File: src/rtl/mux_pipe_stage.sv
// ---------------------------------------------------------------------------
// mux_pipe_stage
//
// N_IN-input, WIDTH-bit selector with a registered output and a valid/ready
// handshake. The selected word is stored; the raw inputs are not. A
// two-entry skid arrangement (output register plus one skid register) absorbs
// back-pressure, so in_ready is a function of registered state and rst only.
// It never depends combinationally on out_ready.
//
// Parameters
//   WIDTH       bit width of each data input and of the output
//   N_IN        number of data inputs (2..16)
//   SEL_W       select width, derived as $clog2(N_IN); do not override
//   DEFAULT_VAL word produced when select >= N_IN
//
// Ports
//   clk        in   system clock, rising edge
//   rst        in   synchronous active-high reset
//   flush      in   drop every buffered entry and any same-edge input
//   in_data    in   packed inputs, input k at [k*WIDTH +: WIDTH]
//   select     in   input index, sampled together with in_data
//   in_valid   in   in_data/select valid
//   in_ready   out  stage can accept an entry this cycle
//   out_data   out  oldest buffered selected word
//   out_valid  out  out_data valid
//   out_ready  in   downstream accepts out_data this cycle
//   sel_err    out  (only with MUX_PIPE_SEL_ERR_EN) sticky flag: an input
//                   transfer used select >= N_IN; cleared only by rst
//
// Optional feature macro: MUX_PIPE_SEL_ERR_EN
// ---------------------------------------------------------------------------
module mux_pipe_stage #(
  parameter int                 WIDTH       = 32,
  parameter int                 N_IN        = 4,
  parameter int                 SEL_W       = $clog2(N_IN),
  parameter logic [WIDTH-1:0]   DEFAULT_VAL = '0
) (
  input  logic                  clk,
  input  logic                  rst,
  input  logic                  flush,
  input  logic [WIDTH*N_IN-1:0] in_data,
  input  logic [SEL_W-1:0]      select,
  input  logic                  in_valid,
  output logic                  in_ready,
  output logic [WIDTH-1:0]      out_data,
  output logic                  out_valid,
  input  logic                  out_ready
`ifdef MUX_PIPE_SEL_ERR_EN
  ,
  output logic                  sel_err
`endif
);

  // State encodes (out_valid, skid_valid) directly.
  typedef enum logic [1:0] {
    EMPTY = 2'b00,
    FULL1 = 2'b10,
    FULL2 = 2'b11
  } state_t;

  state_t            state_q;
  state_t            state_d;
  logic [WIDTH-1:0]  out_data_q;
  logic [WIDTH-1:0]  out_data_d;
  logic [WIDTH-1:0]  skid_data_q;
  logic [WIDTH-1:0]  skid_data_d;

  logic [WIDTH-1:0]  sel_word;
  logic              skid_valid;
  logic              in_xfer;
  logic              out_xfer;

  // -------------------------------------------------------------------------
  // Input side: combinational selection
  // -------------------------------------------------------------------------
  // Unused select codes (N_IN not a power of two) fall through to
  // DEFAULT_VAL; they are a legal transfer.
  always_comb begin
    sel_word = DEFAULT_VAL;
    for (int k = 0; k < N_IN; k++) begin
      if (select == SEL_W'(k)) begin
        sel_word = in_data[k*WIDTH +: WIDTH];
      end
    end
  end

  assign out_valid  = (state_q == FULL1) || (state_q == FULL2);
  assign skid_valid = (state_q == FULL2);

  // Only registered state and rst feed in_ready, which keeps out_ready off
  // the upstream ready path.
  assign in_ready = ~skid_valid & ~rst;

  assign in_xfer  = in_valid & in_ready;
  assign out_xfer = out_valid & out_ready;

  // -------------------------------------------------------------------------
  // Next-state: output register + skid entry
  // -------------------------------------------------------------------------
  always_comb begin
    state_d     = state_q;
    out_data_d  = out_data_q;
    skid_data_d = skid_data_q;

    if (flush) begin
      // out_data keeps its stale value; consumers must qualify with out_valid.
      state_d = EMPTY;
    end else begin
      case (state_q)
        EMPTY: begin
          if (in_xfer) begin
            state_d    = FULL1;
            out_data_d = sel_word;
          end
        end

        FULL1: begin
          if (in_xfer && out_xfer) begin
            out_data_d = sel_word;
          end else if (in_xfer) begin
            // Output stalled: park the new word behind it.
            state_d     = FULL2;
            skid_data_d = sel_word;
          end else if (out_xfer) begin
            state_d = EMPTY;
          end
        end

        FULL2: begin
          // in_ready is low here, so only the drain can happen.
          if (out_xfer) begin
            state_d    = FULL1;
            out_data_d = skid_data_q;
          end
        end

        default: begin
          state_d = EMPTY;
        end
      endcase
    end
  end

  // -------------------------------------------------------------------------
  // Registers
  // -------------------------------------------------------------------------
  always_ff @(posedge clk) begin
    if (rst) begin
      state_q     <= EMPTY;
      out_data_q  <= '0;
      skid_data_q <= '0;
    end else begin
      state_q     <= state_d;
      out_data_q  <= out_data_d;
      skid_data_q <= skid_data_d;
    end
  end

  assign out_data = out_data_q;

`ifdef MUX_PIPE_SEL_ERR_EN
  // -------------------------------------------------------------------------
  // Sticky out-of-range select flag
  // -------------------------------------------------------------------------
  logic sel_oob;
  logic sel_err_q;
  logic sel_err_d;

  assign sel_oob = (int'(select) >= N_IN);

  // The handshake completed even if flush then discards the entry, so the
  // flag still records it; flush itself never clears the flag.
  always_comb begin
    sel_err_d = sel_err_q;
    if (in_xfer && sel_oob) begin
      sel_err_d = 1'b1;
    end
  end

  always_ff @(posedge clk) begin
    if (rst) begin
      sel_err_q <= 1'b0;
    end else begin
      sel_err_q <= sel_err_d;
    end
  end

  assign sel_err = sel_err_q;
`endif

endmodule

File: config.mk
export PLATFORM = ihp-sg13g2
export DESIGN_NAME = mux_pipe_stage
export DESIGN_NICKNAME = d
export VERILOG_FILES = /design/src/rtl/mux_pipe_stage.sv
export SDC_FILE = /design/constraint.sdc
export NUM_CORES = 1
export LEC_CHECK = 0
export ABC_CLOCK_PERIOD_IN_PS = 1500
export BUFFER_PORTS_ARGS = -buffer_cell sg13g2_buf_2
export CAP_MARGIN = 20
export CORE_ASPECT_RATIO = 0.75
export CORE_MARGIN = 20
export CORE_UTILIZATION = 53
export CTS_CLUSTER_SIZE = 8
export DETAILED_ROUTE_END_ITERATION = 10
export GPL_TIMING_DRIVEN = 0
export PLACE_DENSITY = 0.86
export SYNTH_ARGS = -nofsm -noshare
export SYNTH_HDL_FRONTEND = slang
export SYNTH_SLANG_ARGS = --single-unit
File: constraint.sdc
create_clock -name clk -period 1.5 [get_ports clk]
set_clock_uncertainty 0.1 [all_clocks]
set_input_delay 0.3 -clock clk [delete_from_list [all_inputs] [get_ports clk]]
set_output_delay 0.3 -clock clk [all_outputs]
set_load 0.05 [all_outputs]
==> results of run 1 <==
[synthesized netlist by cell type, types with 2 or more instances]
cell	count
o21ai_1	98
dfrbpq_1	66
inv_1	66
a221oi_1	64
and2_1	64
mux2_1	64
nor2b_1	32
buf_1	16
buf_2	12
buf_8	10
buf_4	6
buf_16	3
nor2b_2	3
a21oi_2	2
nand2b_2	2
nor2_1	2
nor3_1	2
or2_1	2
[worst max-delay path by stage]
stage / from / end
finish: state_q[0] / in_ready
global route: state_q[0] / in_ready
global placement: select[1] / out_data[5]
floorplan: state_q[1] / in_ready
detailed placement: select[1] / out_data[5]
CTS: state_q[0] / in_ready
[metal layers]
metal	wire [um]	share of wire
Metal2	12400	0.51
Metal3	10800	0.44
Metal4	1190	0.049
Metal5	24	0.00098
[worst max-delay path, stage by stage, from the launching register on]
cell and delay, ns:
dfrbpq_1 0.18, buf_8 0.08, and2_2 0.09, buf_8 0.09
buf_16 0.08, buf_16 0.07, nor2_2 0.07, buf_8 0.10
[sequential cells by signal, summed over array words and instances (netlist names)]
signal       flops
state_q          2
out_data        32
skid_data_q     32
[per-stage QoR]
step	cell area [um2]	instances	hold WS [ns]
after global placement	10300	750	0.187
after detailed placement	10600	791	0.193
after global routing	11600	830	0.0466
after floorplan	8790	583	0.177
final	11600	830	0.0751
after CTS	11500	822	0.0481
[layout make-up]
cell class,instances,area (um2),area share
tie,66,479,0.0412
sequential,66,3240,0.278
clock inverter,14,76.2,0.00656
multi-input combinational,338,4040,0.347
inverter,66,359,0.0309
clock buffer,17,749,0.0645
buffer,47,720,0.0620
timing repair buffer,216,1970,0.169
[kinds of logic (layout without fill, tap and decap cells)]
logic type,count (synthesis),in the layout
compound gates,165,165
other cells,1,66
simple gates,109,109
flops,66,66
mux,64,64
buf+inv,113,360
[power by group through the flow]
| stage | registers [mW] | clock network, mW | logic, mW |
|---|---|---|---|
| global placement | 2.48 | 0 | 0.662 |
| finish | 2.46 | 2.29 | 0.737 |
| global route | 2.46 | 2.38 | 0.790 |
| floorplan | 2.53 | 0 | 0.384 |
| detailed placement | 2.48 | 0 | 0.710 |
| CTS | 2.46 | 2.31 | 0.718 |
[repair_timing]
item,CTS,global route
resized for setup,12,8
endpoints found under the setup margin,4,23
setup buffers,0,8
endpoints found under the hold margin,0,0
pin swaps,1,4
==> impl_metrics.env, run 1 <==
export IMPL_outcome="finished with violations"
export IMPL_violations="max-fanout violations"
export IMPL_hp_start="flush"
export IMPL_r2r_start="state_q[0]"
export IMPL_io_pin_count=169
export IMPL_via_per_inst=6.01
export IMPL_p_clk_frac=0.418
export IMPL_synthMuxAreaShare=0.140
export IMPL_slew_viol_final=0
export IMPL_drt_pass1_iter_count=5
export IMPL_grt_pass1_wl_um=36500
export IMPL_grt_max_degree=17
export IMPL_yosys_area_share_simple=0.122
export IMPL_path_max_fanout=7
export IMPL_synth_ff_type="dfrbpq_1"
export IMPL_synth_comb_area_leader="compound AO/OA/AOI/OAI gates"
export IMPL_clk_pin_slew_ns=0.03
export IMPL_diodes=0
export IMPL_rows=27
export IMPL_drv_fanout=1
export IMPL_synthesis_area_um2=8320
export IMPL_p_seq_frac=0.448
export IMPL_root_buffer="buf_8"
export IMPL_final_cell_mix="buf_2 (183), o21ai_1 (98), inv_1 (80)"
export IMPL_layout_min_cycle_time_ns=1.44
export IMPL_reg2reg_depth=9
export IMPL_crit_type="register to output pin"
export IMPL_cts_hold_buf=0
export IMPL_synth_seq_area_share=0.389
export IMPL_yosys_register_bits=66
export IMPL_insertion_delay_ns=0.29
export IMPL_synth_top_area_frac=0.389
export IMPL_taps=0
export IMPL_cts_tree="built"
export IMPL_dp_slack_ns=-0.361
export IMPL_gr_usage_metal2=0.297
export IMPL_grt_pass1_vias=5054
export IMPL_gr_total_overflow=0
export IMPL_nFillCells=565
export IMPL_startpoint_type="register"
export IMPL_synthDistinctLibCells=22
export IMPL_maxCapViolations=0
export IMPL_fin_total_pwr_mw=5.49
export IMPL_comb_power_share=0.134
export IMPL_worst_pin_slew_ns=0.307
export IMPL_p_int_mw=4.41
export IMPL_power_density_nw_per_um2=472
export IMPL_cp_end_kind="output pin"
export IMPL_synth_area_top_cells="dfrbpq_1 (39%), mux2_1 (14%), a221oi_1 (11%)"
export IMPL_drtIter0Drc=390
export IMPL_busiest_layer="Metal2"
export IMPL_gp_congestion=0.568
export IMPL_drive_gt1_frac=0.283
export IMPL_syn_avg_cell_area_um2=16.1
export IMPL_rsz0062_at_grt="false"
export IMPL_setup_viol=0
export IMPL_layout_commonest_cell="buf_2"
export IMPL_tns_ns=0
export IMPL_initial_utilization=0.564
export IMPL_port_buffers=167
export IMPL_p_leak_nw=305
export IMPL_htree_num_levels=4
export IMPL_slew_headroom=0.878
export IMPL_via_count=4986
export IMPL_core_area_um2=14700
export IMPL_drc=0
export IMPL_use_metal4=0.00366
export IMPL_p_sw_frac=0.196
export IMPL_worstHoldPathType="input port to register"
export IMPL_ant_nets=0
export IMPL_clock_path_buffers=2
export IMPL_clock_sinks=66
export IMPL_timing_rr_end="out_data[5]"
export IMPL_antenna_found_initial=0
export IMPL_reg2reg_slack_ns=0.07
export IMPL_dp_hpwl_um=19800
export IMPL_gr_usage_metal3=0.185
export IMPL_min_to="state_q[0]"
export IMPL_arrival_ns=1.04
export IMPL_fin_ws_ns=0.0578
export IMPL_yosysTopAreaCell="dfrbpq_1"
export IMPL_p_sw_mw=1.07
export IMPL_synthToLayoutAreaGrowth_pct=39.7
export IMPL_die_area_um2=27400
export IMPL_max_freq_mhz=693
export IMPL_min_period_over_period=0.961
export IMPL_fin_nets=953
export IMPL_fp_dieW_um=185
export IMPL_syn_inst=518
export IMPL_synth_xor_area_share=0
export IMPL_post_drt_wl_per_cell_um=29.4
export IMPL_totalWireLength_um=24400
export IMPL_yosysWarnings=1
export IMPL_vdd_drop_max_mv=6.85
export IMPL_cts_buffers=17
export IMPL_hold_violations=0
export IMPL_die_height_um=148
export IMPL_whs_path_depth=2
export IMPL_fin_util=0.788
export IMPL_worst_endpoint_required_ns=1.10
export IMPL_grt_total_usage=0.118
export IMPL_synth_compound_area_frac=0.223
No activity file was read; power rests on OpenSTA's default activity.
==> run 2, diff against run 1 <==
--- a/config.mk
+++ b/config.mk
@@ -10,11 +10,13 @@
 export CAP_MARGIN = 20
 export CORE_ASPECT_RATIO = 0.75
 export CORE_MARGIN = 20
-export CORE_UTILIZATION = 53
+export CORE_UTILIZATION = 54
+export CTS_BUF_LIST = sg13g2_buf_4 sg13g2_buf_8
 export CTS_CLUSTER_SIZE = 8
 export DETAILED_ROUTE_END_ITERATION = 10
 export GPL_TIMING_DRIVEN = 0
-export PLACE_DENSITY = 0.86
+export HOLD_SLACK_MARGIN = 0.03
+export PLACE_DENSITY = 0.87
 export SYNTH_ARGS = -nofsm -noshare
 export SYNTH_HDL_FRONTEND = slang
 export SYNTH_SLANG_ARGS = --single-unit
==> run 2 against run 1 <==
Clock-buffer cell count stayed put; the flow still finishes with violations (max-fanout violations); die area is 1.4% lower; setup slack better by 0.00084 ns; largest cell class unchanged.
==> impl_metrics.env, run 2 (synthesis results as in run 1) <==
export IMPL_outcome="finished with violations"
export IMPL_violations="max-fanout violations"
export IMPL_p_leak_nw=303
export IMPL_ant_nets=0
export IMPL_seq_area_um2=3240
export IMPL_worst_path_max_delay_cell="dfrbpq_1"
export IMPL_layout_commonest_cell="buf_2"
export IMPL_power_density_nw_per_um2=413
export IMPL_grt_max_degree=17
export IMPL_clock_sinks=66
export IMPL_post_drt_wl_per_cell_um=28.7
export IMPL_cp_slowest_stage_delay_ns=0.18
export IMPL_grt_pass1_vias=4988
export IMPL_cp_end_kind="output pin"
export IMPL_max_freq_mhz=694
export IMPL_grt_total_usage=0.116
export IMPL_via_count=4851
export IMPL_fin_total_pwr_mw=4.59
export IMPL_die_area_um2=27000
export IMPL_startpoint_type="register"
export IMPL_rsz0062_at_grt="false"
export IMPL_drt_pass1_iter_count=5
export IMPL_wl_metal4_um=1110
export IMPL_dp_hpwl_um=19500
export IMPL_worst_pin_slew_ns=0.316
export IMPL_cts_buffers=17
export IMPL_crit_type="register to output pin"
export IMPL_fin_util=0.762
export IMPL_clock_path_buffers=2
export IMPL_insertion_delay_ns=0.23
export IMPL_min_period_over_period=0.961
export IMPL_cts_tree="built"
export IMPL_multiInputGateArea_um2=4040
export IMPL_cpMostUsedCell="buf_8"
export IMPL_wl_metal2_um=12100
export IMPL_root_buffer="buf_8"
export IMPL_antenna_found_initial=0
export IMPL_crit_chain="buf_8, and2_2, buf_8, buf_2, buf_8, nor2_2, buf_8"
export IMPL_core_area_um2=14600
export IMPL_drv_fanout=1
export IMPL_io_pin_count=169
export IMPL_slew_viol_final=0
export IMPL_rows=27
export IMPL_nFillCells=647
export IMPL_top_layer="Metal5"
export IMPL_postCtsSetupBuffers=0
export IMPL_path_max_fanout=8
export IMPL_hold_slack_ns=0.128
export IMPL_cp_top_family="buffers and inverters"
export IMPL_diodes=0
export IMPL_drc=0
export IMPL_gr_total_overflow=0
export IMPL_drive_gt1_frac=0.285
export IMPL_worstHoldPathType="input port to register"
export IMPL_vdd_drop_max_mv=7.31
export IMPL_dr_wl_metal3_um=10400
export IMPL_cts_hold_buf=0
export IMPL_fp_dieW_um=183
export IMPL_synthToLayoutAreaGrowth_pct=33.8
export IMPL_taps=0
export IMPL_via_per_inst=5.90
export IMPL_cp_buffers_inverters=5
export IMPL_clk_pin_slew_ns=0.03
export IMPL_final_cell_mix="buf_2 (185), o21ai_1 (98), inv_1 (80)"
export IMPL_die_height_um=147
export IMPL_slew_headroom=0.874
export IMPL_dpl_instance_area_um2=10600
export IMPL_totalWireLength_um=23600
export IMPL_stdcell_area_um2=11100
export IMPL_maxCapViolations=0
export IMPL_setup_viol=0
export IMPL_layout_min_cycle_time_ns=1.44
export IMPL_hold_violations=0
export IMPL_arrival_ns=1.04
export IMPL_grt_pass1_wl_um=35300
export IMPL_gp_congestion=0.590
export IMPL_htree_num_levels=4
export IMPL_drtIter0Drc=400
export IMPL_fin_nets=945
export IMPL_worst_endpoint_required_ns=1.10
export IMPL_initial_utilization=0.570
export IMPL_port_buffers=167
run 2: path summary, 6_finish.rpt:
check,startpoint,endpoint,slack (ns),cells after the start
max,state_q[0],in_ready,0.06,7
max reg2reg,state_q[0],skid_data_q[18],0.07,7
min reg2reg,skid_data_q[7],skid_data_q[7],0.20,2
min,flush,state_q[0],0.13,2
run 2: layout make-up:
type                            count  share of cell area
Inverter                           66              0.0323
Tie cell                           66              0.0430
Multi-Input combinational cell    338               0.363
Timing Repair Buffer              208               0.167
Sequential cell                    66               0.291
Clock buffer                       17              0.0360
Buffer                             47              0.0615
Clock inverter                     14             0.00685
run 2: report_power, final:
group	switching (mW)	internal, mW
clock	0.556	0.852
combinational	0.372	0.353
sequential	0.0210	2.44
run 2: through the flow:
stage	setup TNS, ns	instances	setup slack, ns
2_1_floorplan	0	583	0.118
3_3_place_gp	0	750	0.126
3_5_place_dp	-8.93	791	-0.310
4_1_cts	-0.00560	822	-0.00560
5_1_grt	0	822	0.00454
6_report	0	822	0.0586
run 2: worst register-to-register path, stage delays in order (launching register included):
cell and delay, ns:
dfrbpq_1 0.18, buf_8 0.08, nand2b_2 0.12, nor3_2 0.29, buf_8 0.16, buf_1 0.20
o21ai_1 0.10, o21ai_1 0.06
run 2: layer usage:
layer	vias to the layer above	GRT usage
Metal1	2414	-
Metal2	2216	0.292
Metal3	219	0.184
Metal4	2	0.000336
Metal5	-	0
run 2: repair_timing:
item                                    4_1_cts  5_1_grt
endpoints found under the setup margin        6       31
resized for setup                             6        8
gates cloned                                  0        0
pin swaps                                     0        1
